===== src/rtl/mc_pkg.sv =====
// Shared definitions for the multi-cycle MIPS32 controller:
// state encodings, opcode/funct constants, datapath select codes.
package mc_pkg;

    typedef enum logic [2:0] {
        S_FETCH  = 3'd0,
        S_DECODE = 3'd1,
        S_EXE    = 3'd2,
        S_MEM_RD = 3'd3,
        S_MEM_WR = 3'd4,
        S_WB     = 3'd5
    } state_e;

    localparam logic [5:0] OP_R   = 6'b000000;
    localparam logic [5:0] OP_ORI = 6'b001101;
    localparam logic [5:0] OP_LUI = 6'b001111;
    localparam logic [5:0] OP_LW  = 6'b100011;
    localparam logic [5:0] OP_SW  = 6'b101011;
    localparam logic [5:0] OP_BEQ = 6'b000100;
    localparam logic [5:0] OP_J   = 6'b000010;
    localparam logic [5:0] OP_JAL = 6'b000011;

    localparam logic [5:0] FN_ADDU = 6'b100001;
    localparam logic [5:0] FN_SUBU = 6'b100011;
    localparam logic [5:0] FN_JR   = 6'b001000;

    localparam logic [2:0] ALU_ADD   = 3'b000;
    localparam logic [2:0] ALU_SUB   = 3'b001;
    localparam logic [2:0] ALU_OR    = 3'b010;
    localparam logic [2:0] ALU_PASSB = 3'b011;

    localparam logic [1:0] EXT_ZERO = 2'b00;
    localparam logic [1:0] EXT_SIGN = 2'b01;
    localparam logic [1:0] EXT_LUI  = 2'b10;

    localparam logic [1:0] PC_PLUS4  = 2'b00;
    localparam logic [1:0] PC_BRANCH = 2'b01;
    localparam logic [1:0] PC_JUMP   = 2'b10;
    localparam logic [1:0] PC_REG    = 2'b11;

    localparam logic [1:0] RD_RT = 2'b00;
    localparam logic [1:0] RD_RD = 2'b01;
    localparam logic [1:0] RD_RA = 2'b10;

    localparam logic [1:0] WD_ALU = 2'b00;
    localparam logic [1:0] WD_MEM = 2'b01;
    localparam logic [1:0] WD_PC  = 2'b10;

    // One-hot instruction class; unsupported encodings land in nop.
    typedef struct packed {
        logic addu;
        logic subu;
        logic jr;
        logic ori;
        logic lui;
        logic lw;
        logic sw;
        logic beq;
        logic j;
        logic jal;
        logic nop;
    } iclass_t;

endpackage


===== src/rtl/mc_decode.sv =====
// Opcode/funct to one-hot instruction class.
// Ports: opcode_i, funct_i in; cls_o one-hot class out.
import mc_pkg::*;

module mc_decode (
    input  logic [5:0] opcode_i,
    input  logic [5:0] funct_i,
    output iclass_t    cls_o
);

    always_comb begin
        cls_o = '0;
        unique case (opcode_i)
            OP_R: begin
                unique case (funct_i)
                    FN_ADDU: cls_o.addu = 1'b1;
                    FN_SUBU: cls_o.subu = 1'b1;
                    FN_JR:   cls_o.jr   = 1'b1;
                    default: cls_o.nop  = 1'b1;
                endcase
            end
            OP_ORI:  cls_o.ori = 1'b1;
            OP_LUI:  cls_o.lui = 1'b1;
            OP_LW:   cls_o.lw  = 1'b1;
            OP_SW:   cls_o.sw  = 1'b1;
            OP_BEQ:  cls_o.beq = 1'b1;
            OP_J:    cls_o.j   = 1'b1;
            OP_JAL:  cls_o.jal = 1'b1;
            default: cls_o.nop = 1'b1;
        endcase
    end

endmodule


===== src/rtl/mc_ctrl.sv =====
// Multi-cycle controller: FETCH/DECODE/EXE/MEM/WB sequencing with a
// data-memory ready watchdog. Ports: clk, reset (async, active-low),
// opcode/funct/zero/mem_ready in; datapath enables, selects,
// instr_done, sticky err_timeout and debug state out.
import mc_pkg::*;

module mc_ctrl #(
    parameter int TIMEOUT = 16,
    parameter int CW      = 8
) (
    input  logic       clk,
    input  logic       reset,
    input  logic [5:0] opcode,
    input  logic [5:0] funct,
    input  logic       zero,
    input  logic       mem_ready,
    output logic       pc_wr,
    output logic [1:0] pc_src,
    output logic       ir_wr,
    output logic       reg_wr,
    output logic [1:0] reg_dst,
    output logic [1:0] wd_src,
    output logic       alu_src,
    output logic [2:0] alu_op,
    output logic [1:0] ext_op,
    output logic       mem_rd,
    output logic       mem_wr,
    output logic       instr_done,
    output logic       err_timeout,
    output logic [2:0] state
);

    localparam logic [CW-1:0] WD_LAST = CW'(TIMEOUT - 1);

    iclass_t       cls;
    state_e        state_q, state_d;
    logic [CW-1:0] wd_q, wd_d;
    logic          err_q, err_d;

    logic       pc_wr_c, ir_wr_c, reg_wr_c;
    logic       mem_rd_c, mem_wr_c, done_c, alu_src_c;
    logic [1:0] pc_src_c, reg_dst_c, wd_src_c, ext_op_c;
    logic [2:0] alu_op_c;

    mc_decode u_dec (
        .opcode_i (opcode),
        .funct_i  (funct),
        .cls_o    (cls)
    );

    always_ff @(posedge clk or negedge reset) begin
        if (!reset) begin
            state_q <= S_FETCH;
            wd_q    <= '0;
            err_q   <= 1'b0;
        end else begin
            state_q <= state_d;
            wd_q    <= wd_d;
            err_q   <= err_d;
        end
    end

    always_comb begin
        state_d   = state_q;
        wd_d      = wd_q;
        err_d     = err_q;
        pc_wr_c   = 1'b0;
        ir_wr_c   = 1'b0;
        reg_wr_c  = 1'b0;
        mem_rd_c  = 1'b0;
        mem_wr_c  = 1'b0;
        done_c    = 1'b0;
        alu_src_c = 1'b0;
        pc_src_c  = PC_PLUS4;
        reg_dst_c = RD_RT;
        wd_src_c  = WD_ALU;
        ext_op_c  = EXT_ZERO;
        alu_op_c  = ALU_ADD;

        unique case (state_q)
            S_FETCH: begin
                ir_wr_c = 1'b1;
                pc_wr_c = 1'b1;
                state_d = S_DECODE;
            end
            S_DECODE: begin
                unique case (1'b1)
                    cls.j: begin
                        pc_wr_c  = 1'b1;
                        pc_src_c = PC_JUMP;
                        done_c   = 1'b1;
                        state_d  = S_FETCH;
                    end
                    cls.nop: begin
                        done_c  = 1'b1;
                        state_d = S_FETCH;
                    end
                    cls.jal: state_d = S_WB;
                    default: state_d = S_EXE;
                endcase
            end
            S_EXE: begin
                unique case (1'b1)
                    cls.addu: state_d = S_WB;
                    cls.subu: begin
                        alu_op_c = ALU_SUB;
                        state_d  = S_WB;
                    end
                    cls.ori: begin
                        alu_src_c = 1'b1;
                        alu_op_c  = ALU_OR;
                        state_d   = S_WB;
                    end
                    cls.lui: begin
                        alu_src_c = 1'b1;
                        ext_op_c  = EXT_LUI;
                        alu_op_c  = ALU_PASSB;
                        state_d   = S_WB;
                    end
                    cls.lw: begin
                        alu_src_c = 1'b1;
                        ext_op_c  = EXT_SIGN;
                        state_d   = S_MEM_RD;
                    end
                    cls.sw: begin
                        alu_src_c = 1'b1;
                        ext_op_c  = EXT_SIGN;
                        state_d   = S_MEM_WR;
                    end
                    cls.beq: begin
                        alu_op_c = ALU_SUB;
                        pc_wr_c  = zero;
                        pc_src_c = PC_BRANCH;
                        done_c   = 1'b1;
                        state_d  = S_FETCH;
                    end
                    cls.jr: begin
                        pc_wr_c  = 1'b1;
                        pc_src_c = PC_REG;
                        done_c   = 1'b1;
                        state_d  = S_FETCH;
                    end
                    default: state_d = S_FETCH;
                endcase
            end
            S_MEM_RD, S_MEM_WR: begin
                mem_rd_c = (state_q == S_MEM_RD);
                mem_wr_c = (state_q == S_MEM_WR);
                // Completion beats expiry when both land together.
                if (mem_ready) begin
                    wd_d    = '0;
                    done_c  = mem_wr_c;
                    state_d = mem_rd_c ? S_WB : S_FETCH;
                end else if (wd_q == WD_LAST) begin
                    wd_d    = '0;
                    err_d   = 1'b1;
                    state_d = S_FETCH;
                end else begin
                    wd_d = wd_q + CW'(1);
                end
            end
            S_WB: begin
                reg_wr_c = 1'b1;
                done_c   = 1'b1;
                state_d  = S_FETCH;
                unique case (1'b1)
                    cls.addu, cls.subu: reg_dst_c = RD_RD;
                    cls.lw:             wd_src_c  = WD_MEM;
                    cls.jal: begin
                        reg_dst_c = RD_RA;
                        wd_src_c  = WD_PC;
                        pc_wr_c   = 1'b1;
                        pc_src_c  = PC_JUMP;
                    end
                    default: ;
                endcase
            end
            default: state_d = S_FETCH;
        endcase
    end

    // FETCH is the reset state, so its strobes must be masked while
    // reset is held to keep the datapath quiet.
    assign pc_wr       = reset & pc_wr_c;
    assign ir_wr       = reset & ir_wr_c;
    assign reg_wr      = reset & reg_wr_c;
    assign mem_rd      = reset & mem_rd_c;
    assign mem_wr      = reset & mem_wr_c;
    assign instr_done  = reset & done_c;
    assign alu_src     = reset & alu_src_c;
    assign pc_src      = reset ? pc_src_c : '0;
    assign reg_dst     = reset ? reg_dst_c : '0;
    assign wd_src      = reset ? wd_src_c : '0;
    assign ext_op      = reset ? ext_op_c : '0;
    assign alu_op      = reset ? alu_op_c : '0;
    assign err_timeout = err_q;
    assign state       = state_q;

endmodule

===== config.mk =====
export PLATFORM = asap7
export DESIGN_NAME = mc_ctrl
export DESIGN_NICKNAME = d
export VERILOG_FILES = /design/src/rtl/mc_pkg.sv /design/src/rtl/mc_decode.sv /design/src/rtl/mc_ctrl.sv
export SDC_FILE = /design/constraint.sdc
export NUM_CORES = 1
export LEC_CHECK = 0
export ABC_AREA = 1
export BUFFER_PORTS_ARGS = -buffer_cell BUFx3_ASAP7_75t_R
export CAP_MARGIN = 20
export CORE_AREA = 3 3 11.2 7.4
export CORNER = WC
export DETAILED_ROUTE_END_ITERATION = 7
export DIE_AREA = 0 0 14.2 10.4
export PLACE_DENSITY = 0.84
export SYNTH_ARGS = -nofsm -noshare
export SYNTH_HDL_FRONTEND = slang
export SYNTH_SLANG_ARGS = --single-unit
export TNS_END_PERCENT = 10

===== constraint.sdc =====
# times in ps, capacitances in fF
create_clock -name clk -period 660 [get_ports clk]
set_input_delay 66 -clock clk [delete_from_list [all_inputs] [get_ports clk]]
set_output_delay 66 -clock clk [all_outputs]
set_load 1 [all_outputs]

===== asap7_excerpts/config.mk =====
# Excerpt of asap7/config.mk
# A value set with ?= is a default, which the design's own settings replace.
export DONT_USE_CELLS          = *x1p*_ASAP7* *xp*_ASAP7*
export DONT_USE_CELLS          += SDF* ICG*
export IO_PLACER_H             ?= M4
export IO_PLACER_V             ?= M5
export PLACE_DENSITY ?= 0.60
export MIN_ROUTING_LAYER       ?= M2
export MIN_CLK_ROUTING_LAYER   ?= M4
export MAX_ROUTING_LAYER       ?= M7

===== asap7_excerpts/tech.lef =====
# Excerpt of asap7/lef/asap7_tech_1x_201209.lef
LAYER M1
  TYPE ROUTING ;
  DIRECTION VERTICAL ;
  PITCH 0.036 ;
  WIDTH 0.018 ;
END M1
LAYER M2
  TYPE ROUTING ;
  DIRECTION HORIZONTAL ;
  WIDTH 0.018 ;
  PITCH 0.045 0.036 ;
END M2
LAYER M3
  TYPE ROUTING ;
  DIRECTION VERTICAL ;
  PITCH 0.036 ;
  WIDTH 0.018 ;
END M3
LAYER M4
  TYPE ROUTING ;
  DIRECTION HORIZONTAL ;
  PITCH 0.048 ;
  WIDTH 0.024 ;
END M4
LAYER M5
  TYPE ROUTING ;
  DIRECTION VERTICAL ;
  PITCH 0.048 ;
  WIDTH 0.024 ;
END M5
LAYER M6
  TYPE ROUTING ;
  DIRECTION HORIZONTAL ;
  PITCH 0.064 ;
  WIDTH 0.032 ;
END M6
LAYER M7
  TYPE ROUTING ;
  DIRECTION VERTICAL ;
  PITCH 0.064 ;
  WIDTH 0.032 ;
  TYPE ROUTING ;
  DIRECTION VERTICAL ;
END M7
# Excerpt of asap7/lef/asap7sc7p5t_28_R_1x_220121a.lef
SITE asap7sc7p5t
  CLASS CORE ;
  SIZE 0.054 BY 0.270 ;
END asap7sc7p5t

===== asap7_excerpts/setRC.tcl =====
# Excerpt of asap7/setRC.tcl
# Resistance in kohm and capacitance in fF, per um of wire. Final timing uses extracted values instead.
set_layer_rc -layer M2 -resistance 4.62311E-02 -capacitance 1.84542E-01
set_layer_rc -layer M3 -resistance 3.63251E-02 -capacitance 1.53955E-01
set_layer_rc -layer M4 -resistance 2.03083E-02 -capacitance 1.89434E-01
set_layer_rc -layer M5 -resistance 1.93005E-02 -capacitance 1.71593E-01
set_layer_rc -layer M6 -resistance 1.18619E-02 -capacitance 1.76146E-01
set_layer_rc -layer M7 -resistance 1.25311E-02 -capacitance 1.47030E-01
set_wire_rc -signal -resistance 3.23151E-02 -capacitance 1.73323E-01
set_wire_rc -clock -resistance 5.13971E-02 -capacitance 1.44549E-01

===== asap7_excerpts/cells.lib =====
/* An excerpt, not the whole library; the values are those that the flow read. It holds, for a
   selection of cell families, the type with the most instances after synthesis (run 1). Some cells
   of the worst setup path after synthesis (run 1) are included. Some of that path's arcs have their
   delay table, with only the index points near the path's slews and loads. All files have the units
   and conditions of the first. Everything else is left out. */
/* asap7/lib/NLDM/asap7sc7p5t_AO_RVT_SS_nldm_211120.lib.gz */
library (asap7sc7p5t_AO_RVT_SS_nldm_211120) {
  delay_model : table_lookup;
  capacitive_load_unit (1,ff);
  leakage_power_unit : "1pW";
  time_unit : "1ps";
  voltage_unit : "1V";
  nom_temperature : 100;
  nom_voltage : 0.63;
  operating_conditions (PVT_0P63V_100C) {
    process : 1;
    temperature : 100;
    voltage : 0.63;
  }
  lu_table_template (delay_template_7x7_x1) {
    variable_1 : input_net_transition;
    variable_2 : total_output_net_capacitance;
  }
  cell (AOI21x1_ASAP7_75t_R) {
    area : 0.11664;
    pin (Y) {
      direction : output;
      function : "(!A1 * !B) + (!A2 * !B)";
      timing () {
        related_pin : "A2";
        timing_sense : negative_unate;
        timing_type : combinational;
        cell_rise (delay_template_7x7_x1) {
          index_1 ("20, 40, 80");
          index_2 ("0.72, 1.44, 2.88");
          values ( \
            "18.8221, 23.4439, 32.6812", \
            "22.8421, 28.1972, 37.7186", \
            "28.2825, 34.9589, 46.445" \
          );
        }
      }
    }
    pin (A1) {
      direction : input;
      capacitance : 1.02945;
    }
    pin (A2) {
      direction : input;
      capacitance : 0.885352;
    }
    pin (B) {
      direction : input;
      capacitance : 1.06635;
    }
  }
}
/* asap7/lib/NLDM/asap7sc7p5t_INVBUF_RVT_SS_nldm_220122.lib.gz */
library (asap7sc7p5t_INVBUF_RVT_SS_nldm_211120) {
  lu_table_template (delay_template_7x7_x1) {
    variable_1 : input_net_transition;
    variable_2 : total_output_net_capacitance;
  }
  cell (INVx1_ASAP7_75t_R) {
    area : 0.04374;
    leakage_power () {
      value : 707.158;
    }
    pin (Y) {
      direction : output;
      function : "!A";
      timing () {
        related_pin : "A";
        timing_sense : negative_unate;
        timing_type : combinational;
        cell_fall (delay_template_7x7_x1) {
          index_1 ("40, 80");
          index_2 ("1.44, 2.88, 5.76");
          values ( \
            "23.5335, 31.9242, 45.8725", \
            "32.2549, 44.0278, 61.344" \
          );
        }
      }
    }
    pin (A) {
      direction : input;
      capacitance : 0.578766;
    }
  }
  cell (INVx5_ASAP7_75t_R) {
    area : 0.10206;
    pin (Y) {
      direction : output;
      function : "!A";
      timing () {
        related_pin : "A";
        timing_sense : negative_unate;
        timing_type : combinational;
        cell_rise (delay_template_7x7_x1) {
          index_1 ("80, 160, 320");
          index_2 ("2.88, 5.76");
          values ( \
            "23.2695, 31.507", \
            "30.2474, 41.8198", \
            "38.8536, 54.6634" \
          );
        }
      }
    }
    pin (A) {
      direction : input;
      capacitance : 2.69779;
    }
  }
}
/* asap7/lib/NLDM/asap7sc7p5t_SEQ_RVT_SS_nldm_220123.lib */
library (asap7sc7p5t_SEQ_RVT_SS_nldm_220123) {
  lu_table_template (delay_template_7x7) {
    variable_1 : input_net_transition;
    variable_2 : total_output_net_capacitance;
  }
  cell (DFFASRHQNx1_ASAP7_75t_R) {
    area : 0.37908;
    leakage_power () {
      value : 4004.39;
    }
    pin (QN) {
      direction : output;
      function : "IQN";
      timing () {
        related_pin : "CLK";
        timing_sense : non_unate;
        timing_type : rising_edge;
        cell_fall (delay_template_7x7) {
          index_1 ("5, 10");
          index_2 ("2.88, 5.76, 11.52");
          values ( \
            "103.894, 124.444, 157.11", \
            "105.75, 126.286, 158.988" \
          );
        }
      }
    }
    pin (CLK) {
      direction : input;
      capacitance : 0.433982;
    }
    pin (D) {
      direction : input;
      capacitance : 0.527811;
    }
    pin (RESETN) {
      direction : input;
      capacitance : 0.704025;
    }
    pin (SETN) {
      direction : input;
      capacitance : 1.02641;
    }
    ff (IQN,IQNN) {
      clear : "!SETN";
      clocked_on : "CLK";
      next_state : "!D";
      preset : "!RESETN";
    }
  }
}
/* asap7/lib/NLDM/asap7sc7p5t_SIMPLE_RVT_SS_nldm_211120.lib.gz */
library (asap7sc7p5t_SIMPLE_RVT_SS_nldm_211120) {
  lu_table_template (delay_template_7x7_x1) {
    variable_1 : input_net_transition;
    variable_2 : total_output_net_capacitance;
  }
  cell (AND2x2_ASAP7_75t_R) {
    area : 0.08748;
    leakage_power () {
      value : 2258.46;
    }
    pin (Y) {
      direction : output;
      function : "(A * B)";
    }
    pin (A) {
      direction : input;
      capacitance : 0.447496;
    }
    pin (B) {
      direction : input;
      capacitance : 0.490388;
    }
  }
  cell (AND3x1_ASAP7_75t_R) {
    area : 0.08748;
    pin (Y) {
      direction : output;
      function : "(A * B * C)";
      timing () {
        related_pin : "A";
        timing_sense : positive_unate;
        timing_type : combinational;
        cell_rise (delay_template_7x7_x1) {
          index_1 ("20, 40, 80");
          index_2 ("1.44, 2.88, 5.76");
          values ( \
            "42.2546, 52.4902, 71.4648", \
            "48.0964, 58.3239, 77.2968", \
            "57.2655, 67.7861, 86.8712" \
          );
        }
      }
    }
    pin (A) {
      direction : input;
      capacitance : 0.548668;
    }
    pin (B) {
      direction : input;
      capacitance : 0.511133;
    }
    pin (C) {
      direction : input;
      capacitance : 0.510343;
    }
  }
  cell (NAND2x1_ASAP7_75t_R) {
    area : 0.08748;
    leakage_power () {
      value : 1019.9;
    }
    pin (Y) {
      direction : output;
      function : "(!A) + (!B)";
    }
    pin (A) {
      direction : input;
      capacitance : 0.924899;
    }
    pin (B) {
      direction : input;
      capacitance : 0.924444;
    }
  }
  cell (NOR2x1_ASAP7_75t_R) {
    area : 0.08748;
    leakage_power () {
      value : 1352.53;
    }
    pin (Y) {
      direction : output;
      function : "(!A * !B)";
    }
    pin (A) {
      direction : input;
      capacitance : 0.940205;
    }
    pin (B) {
      direction : input;
      capacitance : 0.955654;
    }
  }
  cell (NOR3x1_ASAP7_75t_R) {
    area : 0.16038;
    pin (Y) {
      direction : output;
      function : "(!A * !B * !C)";
      timing () {
        related_pin : "B";
        timing_sense : negative_unate;
        timing_type : combinational;
        cell_fall (delay_template_7x7_x1) {
          index_1 ("20, 40, 80");
          index_2 ("0.72, 1.44");
          values ( \
            "19.6017, 23.2629", \
            "26.3265, 30.6084", \
            "36.0938, 42.0527" \
          );
        }
      }
    }
    pin (A) {
      direction : input;
      capacitance : 1.23665;
    }
    pin (B) {
      direction : input;
      capacitance : 1.19875;
    }
    pin (C) {
      direction : input;
      capacitance : 1.15363;
    }
  }
}

* Use of the excerpt's cells after synthesis (run 1) *
instances and area
  cell                           number  area (µm²)
  INVx1                          26      1.137
  NOR2x1                         20      1.750
  NAND2x1                        17      1.487
  DFFASRHQNx1                    12      4.549
  AND2x2                         12      1.050
  AOI21x1                        8       0.933
  AND3x1                         7       0.612
  NOR3x1                         6       0.962
  INVx5                          1       0.102
  types not in the excerpt (20)  51      6.430
  total                          160     19.012

* Cell delays on the worst setup path before layout (run 1) *
OpenSTA, ideal clock, no wires.

start of the path
  kind = register -> output
  clock arrival at the launching flip-flop = 0.0 ps

arcs
  cell         arc        edges         input slew (ps)  fanout  load (fF)  cell delay (ps)  arrival at the output (ps)
  DFFASRHQNx1  CLK to QN  rise to fall  0.0              6       5.87       123.3            123.3
  INVx5        A to Y     fall to rise  88.0             5       4.50       28.8             152.1
  AND3x1       A to Y     rise to rise  35.7             4       2.60       55.1             207.1
  INVx1        A to Y     rise to fall  46.9             3       2.95       34.3             241.5
  NOR3x1       B to Y     fall to rise  38.8             4       3.41       42.8             284.2
  NOR3x1       B to Y     rise to fall  62.3             1       0.88       32.9             317.2
  AOI21x1      A2 to Y    fall to rise  30.4             1       1.00       22.8             340.0

end of the path
  arrival = 340.0 ps
  required time = 594.0 ps
  slack = 254.0 ps

==> impl_metrics.toml, run 1 <==
[sta]
finalClockSkew_ps = 3.69
worst_pin_slew_ps = 112
period_minus_slack_ps = 525
finalSetupViolations = 0
fin_crit_sh_pct = 79.5
slew_headroom_pct = 64.9
finalHoldViolCount = 0
final_max_slew_viol_count = 0
rsz0062_at_grt = "no"
fmax_ghz = 1.91
tns_ps = 0

[clocking]
cts_setup_buffers = 0
cts_tree = "built"
clock_sinks = 12
ctsHoldBuffers = 0
cts.clk_slew.worst_paths_ps = 30
cts-buffers-inserted = 3
insertion_delay_ps = 58
cts_resized = 0
h-tree-depth = 1
cts_root_buffer = "BUFx2"
cts_max_path_buffers = 2

[placement]
place_congestion = 0.561
hpwl_um = 385
portBuffers = 36
place_area_um2 = 23.4
dp_cells = 235

[floorplan]
num_io_pins = 38
die-area_um2 = 148
die_h_um = 10.4
rows = 15
die_x_um = 14.2
core_um2 = 33.0
start_util_pct = 57.6

[synth]
ys_types = 29
ys.flop_type = "DFFASRHQNx1"
yosysMostFrequentCell = "INVx1"
synth_compound_area_share_pct = 16.3
synth_top_area_cell = "DFFASRHQNx1"
ys_top_cells_by_count = "INVx1, NOR2x1, NAND2x1"
ys_ff_latch = 12
yosys-top-cells-area = "DFFASRHQNx1, NAND3x1, NOR2x1"
async_flop_share_pct = 100
yosysTopAreaCellShare_pct = 23.9
synthAdderAreaFrac_pct = 0
synth_xor_area_share_pct = 4.22
syn_avg_cell_area_um2 = 0.119
synth-simple-area-share_pct = 46.7
syn_area_um2 = 19.0
synth_comb_area_leader = "simple AND/OR/NAND/NOR gates"
syn_inst = 160
yosys_warnings = 1
ys_seq_area_share_pct = 23.9

[critical_path]
reg2reg_from = "state[1]"
startpoint_type = "register"
crit_required_ps = 594
critPathArrivalTime_ps = 459
cp-end-kind = "primary output"
setup.worst_path.start = "state[1]"
cpMostUsedCell = "NOR3x1"
critPathMaxFanout = 6
slowest_delay_ps = 137
slowest_stage = "DFFASRHQNx1"
critPathKind = "register to primary output"
path_cells = "INVx5 > AND3x1 > INVx1 > NOR3x1 > NOR3x1 > AOI21x1 > BUFx3"

[route]
drt_pre_antenna_iters = 2
route.detailed.drc = 0
vias_per_cell = 6.11
wirelength_um = 429
num_vias = 1454
first_iter_violations = 51
ant_nets = 0
wire_per_inst_um = 1.80

[finish]
fill_cells = 184
diodes = 0
drive_above_1_share_pct = 33.2
syn2layout_area_growth_pct = 24.1
final_nets = 226
fin_cells = 238
final_area_um2 = 23.6

[global_routing]
overflow = 0
grt_pass1_wl_um = 693
use_m3_pct = 7.82
grt_use_total_pct = 3.56
busiest_layer = "M3"
grt_pass1_vias = 1457
m2_usage_pct = 6.49
grt_max_degree = 21
grt_use_m4_pct = 1.46

[power]
p_leak_nw = 291
peakVddDrop_uv = 890
powerDensity_nw_per_um2 = 3280

[run]
cap_violations = 0

[run_status]
status = "finished clean"

[min_path]
hold_class = "primary input to async pin"
[layout make-up]
| class | instances | area (um2) | share of cell area [%] |
|---|---|---|---|
| inverter | 30 | 1.46 | 6.18 |
| multi-input combinational | 114 | 12.8 | 54.1 |
| sequential | 12 | 4.55 | 19.3 |
| clock buffer | 3 | 0.219 | 0.927 |
| timing repair buffer | 36 | 3.15 | 13.3 |
| tap | 30 | 0.875 | 3.71 |
| tie | 13 | 0.569 | 2.41 |
[logic make-up (layout without fill, tap and decap cells)]
logic type	Yosys count	count (layout)
flops	12	12
buf+inv	32	69
simple gates	83	83
xor+xnor	5	5
compound gates	26	26
other cells	2	13
[path summary, 6_finish.rpt]
check	to	slack (ps)	cells after the start
worst max-delay path	pc_wr	135	7
worst min-delay path	state[0]	7	1
worst max register to register	wd_q[6]	237	7
worst min register to register	err_timeout	82	1
max in group asynchronous	wd_q[5]	626	1
min in group clk	state[2]	72	5
[power breakdown]
part           total, mW  switching [mW]  internal (mW)
sequential        0.0244         0.00612         0.0182
combinational     0.0446          0.0230         0.0214
clock            0.00843         0.00479        0.00364
total             0.0774          0.0339         0.0432
[cell usage in the layout, fill, tap and decap left out, types with 4 or more instances in the layout]
cell type    instances
NOR3x1               6
INVx1               26
OAI21x1              6
NAND3x1             13
AND3x1               7
AND2x2              12
OAI22x1              4
AOI21x1              8
NOR2x1              20
TIEHIx1             12
BUFx3               36
DFFASRHQNx1         12
NAND2x1             17
[critical path: cells and delay by family (launching register included)]
family                 cells  cell delay (ps)
AOI/OAI and AO/OA          1               22
and+or+nand+nor            3              141
buffers and inverters      3               98
DFF                        1              137
[metrics by stage]
stage               power [mW]  util [%]  hold WS, ps  setup slack (ps)
floorplan               0.0579         -         37.8               254
global placement        0.0688      70.8         78.4               218
detailed placement      0.0696      70.8         77.8               207
CTS                     0.0780      71.4         6.37               137
global route            0.0807      71.4         4.65               117
finish                  0.0774      71.4         7.25               135
[metal layers]
layer	routed length [um]	vias to the layer above
M1	-	594
M2	142	757
M3	222	70
M4	33	33
M5	30	0
M6	0	0
M7	0	-
[registers in the layout, summed over array words and instances (netlist names)]
register / cells
err_timeout: 1
state: 3
wd_q: 8
Note: power is estimated with default switching activity, not from simulation.
==> run 2, diff against run 1 <==
CORE_AREA = 3 3 12 7.8   (was 3 3 11.2 7.4)
DIE_AREA = 0 0 15 10.8   (was 0 0 14.2 10.4)
PLACE_DENSITY = 0.75   (was 0.84)
clock period = 470 ps   (was 660 ps; I/O delays follow)
==> run 2 against run 1 <==
Net effect:
- wire length grew 3.5%
- worst setup slack worse by 120 ps
- sequential cell count did not move
- combinational power rose by 44%
- non-clock buffer count grew 2
- worst hold slack worse by 0.37 ps
- via count is 1.2% higher
- utilization decreased by 9.2 points
- total power rose by 42%
- critical endpoint unchanged
- largest power group unchanged
==> impl_metrics.toml, run 2 (same netlist as run 1, synthesis figures left out) <==
[run_status]
status = "finished clean"

[clocking]
cts.clk_slew.worst_paths_ps = 33
insertion_delay_ps = 59
clock_sinks = 12
h-tree-depth = 1
cts_setup_buffers = 0
cts_max_path_buffers = 2
cts-buffers-inserted = 3
cts_root_buffer = "BUFx2"
cts_tree = "built"

[sta]
final_max_slew_viol_count = 0
tns_ps = 0
worst_pin_slew_ps = 97.5
period_minus_slack_ps = 450
finalHoldViolCount = 0
whs_ps = 6.89
finalSetupViolations = 0
slew_headroom_pct = 69.5
finalClockSkew_ps = 4.46
fmax_ghz = 2.22
fin_crit_sh_pct = 95.7
rsz0062_at_grt = "no"

[route]
wl_m4_um = 31
wire_per_inst_um = 1.83
ant_nets = 0
wirelength_um = 444
num_vias = 1472
first_iter_violations = 19
wl_m2_um = 157
dr_wl_m3_um = 223
highest_layer = "M5"
route.detailed.drc = 0
drt_pre_antenna_iters = 3
vias_per_cell = 6.08

[critical_path]
cp-end-kind = "primary output"
cp_top_family = "flip-flops"
reg2reg_from = "state[0]"
critPathArrivalTime_ps = 403
slowest_delay_ps = 117
slowest_stage = "DFFASRHQNx1"
ff2ff_setup_slack_ps = 63
cp_num_cells = 7
r2r_cells = 7
worst-path-buf-inv = 3
path_cells = "INVx5 > AND3x2 > INVx2 > NOR3x2 > NOR3x1 > AOI21x1 > BUFx3"
startpoint_type = "register"
crit_required_ps = 423
r2r-end = "wd_q[7]"
critPathKind = "register to primary output"
critPathMaxFanout = 5

[min_path]
hold_class = "primary input to async pin"

[placement]
place_congestion = 0.531
hpwl_um = 392
portBuffers = 36

[finish]
diodes = 0
syn2layout_area_growth_pct = 26.8
final_nets = 228
drive_above_1_share_pct = 36.2
final_cell_mix = "BUFx3, INVx1, NOR2x1"
regMostFlops = "wd_q"
largest_reg_flops = 8
final_common_cell = "BUFx3"

[global_routing]
grt_pass1_vias = 1452
grt_use_total_pct = 3.41
grt_max_degree = 21
overflow = 0
grt_pass1_wl_um = 711

[floorplan]
die-area_um2 = 162
die_h_um = 10.8
start_util_pct = 49.1
core_um2 = 38.7
num_io_pins = 38
die_x_um = 15
rows = 16

[power]
p_leak_nw = 298
peakVddDrop_uv = 1230
powerDensity_nw_per_um2 = 4560

[run]
cap_violations = 0
-- run 2: cell count changes in the layout (fill, tap and decap cells not counted) --
cell / previous run / this run
AND3x1: 7 / 5
AND3x2: 2 / 4
NOR3x1: 6 / 4
NOR3x2: 0 / 2
BUFx2: 3 / 4
BUFx3: 36 / 37
INVx1: 26 / 25
INVx2: 1 / 2
-- run 2: worst reg2reg max path, stage delays in order (launching register included) --
cell	delay, ps
DFFASRHQNx1	128
INVx3	27
AND3x2	57
NOR2x2	32
NOR2x2	51
AND2x2	49
NAND2x1	16
OAI21x1	14
-- run 2: what timing repair did --
item                                   CTS  global route
cloned                                   0             0
hold buffers                             1             0
pin swaps                                1             0
gates resized for setup                  1             5
endpoints found under the hold margin   12             0
setup endpoints to repair                2             3
-- run 2: cell type report --
cell class | instances | area (um2)
Tap cell | 32 | 0.933
Timing Repair Buffer | 38 | 3.31
Multi-Input combinational cell | 114 | 13.1
Sequential cell | 12 | 4.55
Clock buffer | 3 | 0.219
Inverter | 30 | 1.47
Fill cell | 219 | 14.6
Tie cell | 13 | 0.569
-- run 2: worst max-delay path by stage --
stage,startpoint,end,slack [ps]
2_1_floorplan,state[1],wd_q[6],71
3_3_place_gp,state[1],pc_wr,64
3_5_place_dp,state[1],wd_q[6],61
4_1_cts,state[1],pc_wr,-0.4
5_1_grt,state[1],pc_wr,1
6_report,state[1],pc_wr,20
-- run 2: power by group --
group	switching (mW)	internal, mW	total (mW)	leakage, nW
clock network	0.00718	0.00512	0.0123	2.83
logic	0.0328	0.0311	0.0641	270
registers	0.00805	0.0256	0.0336	24.9
-- run 2: through the flow --
step	area (um2)	utilization [%]	power, mW	std cells	setup slack, ps
2_1_floorplan	19.5	-	0.0812	171	70.5
6_report	24.1	62.3	0.110	242	20.2
4_1_cts	23.8	61.5	0.110	242	-0.369
3_5_place_dp	23.5	60.7	0.0977	238	60.6
5_1_grt	24.1	62.3	0.116	242	1.04
3_3_place_gp	23.5	60.7	0.0971	238	63.6
-- run 2: layer usage --
layer | vias to the layer above | GRT usage [%]
M7 | - | 0
M6 | 0 | 0
M5 | 0 | 1.54
M4 | 29 | 1.27
M3 | 67 | 7.17
M2 | 779 | 6.54
M1 | 597 | -
==> run 3, diff against run 2 <==
HOLD_SLACK_MARGIN = 10.0   (was unset)
==> run 3 against run 2 <==
Net effect:
- global-route usage about the same
- via count increased by 0.48%
- sequential share of layout area about the same
- sequential power about the same
- register-to-register slack got worse by 6 ps
- fmax decreased by 0.41%
- total power about the same
- critical endpoint unchanged
- largest cell class unchanged
==> impl_metrics.toml, run 3 (same netlist as run 1, synthesis figures left out) <==
[power]
clockPowerShare_pct = 11.2
p_leak_nw = 298
p_seq_share_pct = 30.5
power.switching_mw = 0.0482
peakVddDrop_uv = 1230
p_int_mw = 0.0617
switching_share_pct = 43.8
powerDensity_nw_per_um2 = 4560
comb_power_share_pct = 58.3

[floorplan]
start_util_pct = 49.1
die-area_um2 = 162
core_um2 = 38.7
die_x_um = 15
num_io_pins = 38
die_h_um = 10.8
rows = 16

[sta]
finalSetupViolations = 0
slew_headroom_pct = 69.3
period_minus_slack_ps = 452
finalClockSkew_ps = 4.43
final_max_slew_viol_count = 0
worst_pin_slew_ps = 98.4
rsz0062_at_grt = "no"
finalHoldViolCount = 0
fin_crit_sh_pct = 96.1
fmax_ghz = 2.21
tns_ps = 0

[global_routing]
grt_pass1_vias = 1455
grt_use_total_pct = 3.45
grt_max_degree = 13
overflow = 0
grt_pass1_wl_um = 718

[finish]
final_area_um2 = 24.2
fin_util_pct = 62.4
regMostFlops = "wd_q"
final_nets = 229
fill_cells = 219
syn2layout_area_growth_pct = 27.1
final_cell_mix = "BUFx3, INVx1, NOR2x1"
diodes = 0
largest_reg_flops = 8
drive_above_1_share_pct = 36.5
final_common_cell = "BUFx3"

[critical_path]
worst-path-buf-inv = 2
cpMostUsedCell = "NAND2x1"
critPathArrivalTime_ps = 405
cp_top_family = "simple AND/OR/NAND/NOR gates"
startpoint_type = "register"
critPathMaxFanout = 5
slowest_stage = "DFFASRHQNx1"
crit_required_ps = 423
path_cells = "BUFx2 > AND3x2 > NAND2x1 > NAND2x1 > NOR3x1 > AOI21x1 > BUFx3"
slowest_delay_ps = 110
cp-end-kind = "primary output"
critPathKind = "register to primary output"

[clocking]
cts-buffers-inserted = 3
h-tree-depth = 1
cts_max_path_buffers = 2
cts_root_buffer = "BUFx2"
cts_tree = "built"
clock_sinks = 12
insertion_delay_ps = 60
cts.clk_slew.worst_paths_ps = 33

[placement]
place_congestion = 0.531
portBuffers = 36
hpwl_um = 392
place_area_um2 = 23.5

[route]
wl_m4_um = 31
drt_pre_antenna_iters = 3
wire_per_inst_um = 1.85
wirelength_um = 450
dr_wl_m3_um = 225
num_vias = 1479
route.detailed.drc = 0
ant_nets = 0
first_iter_violations = 17
wl_m2_um = 160
vias_per_cell = 6.09

[min_path]
hold_class = "primary input to async pin"

[run]
cap_violations = 0

[run_status]
status = "finished clean"
==> run 3: cell types whose count changed in the layout (fill, tap and decap cells not counted) <==
cell,change
BUFx2,+2
BUFx3,-1
==> run 3: power by group through the flow <==
stage	logic (mW)	registers, mW	clock network [mW]
finish	0.0642	0.0336	0.0123
global route	0.0676	0.0340	0.0139
CTS	0.0642	0.0336	0.0126
detailed placement	0.0637	0.0341	0
global placement	0.0633	0.0338	0
floorplan	0.0474	0.0338	0
==> run 3: path summary, 6_finish.rpt <==
check	cells past startpoint	slack [ps]	endpoint	from
worst max register to register	7	57	wd_q[7]	state[1]
worst min-delay path	3	48	err_timeout	reset
max in group asynchronous	3	390	wd_q[2]	reset
min in group clk	5	50	state[0]	mem_ready
worst max-delay path	7	18	pc_wr	state[1]
worst min register to register	1	82	err_timeout	err_timeout
==> run 3: area by class of cell <==
type | instances | area, um2 | area share [%]
Tap cell | 32 | 0.933 | 3.86
Tie cell | 13 | 0.569 | 2.35
Sequential cell | 12 | 4.55 | 18.8
Multi-Input combinational cell | 114 | 13.1 | 54.0
Inverter | 30 | 1.47 | 6.09
Timing Repair Buffer | 39 | 3.37 | 13.9
Clock buffer | 3 | 0.219 | 0.905
==> run 3: tightest hold or removal path, stage by stage <==
cell and delay [ps]:
BUFx2 19, BUFx3 31, BUFx2 59
==> run 3: through the flow <==
| stage | setup WS (ps) | total power [mW] | hold WS (ps) | cells |
|---|---|---|---|---|
| floorplan | 70.5 | 0.0812 | 18.8 | 171 |
| global placement | 63.6 | 0.0971 | 57.7 | 238 |
| detailed placement | 60.6 | 0.0977 | 57.8 | 238 |
| CTS | 0.614 | 0.110 | 48.3 | 243 |
| global route | 0.0966 | 0.115 | 46.8 | 243 |
| finish | 18.3 | 0.110 | 47.8 | 243 |
==> run 3: routing by layer <==
layer	share of wire, %	up-vias	GRT usage, %
M1	-	599	-
M2	36	785	6.67
M3	50	66	7.22
M4	6.9	29	1.27
M5	7.3	0	1.54
M6	0	0	0
M7	0	-	0
==> run 3: timing repair <==
action,4_1_cts,5_1_grt
hold endpoints to repair,12,0
endpoints found under the setup margin,2,3
setup buffers,0,0
gates resized for setup,1,4
pin swaps,1,0
hold buffers,2,0
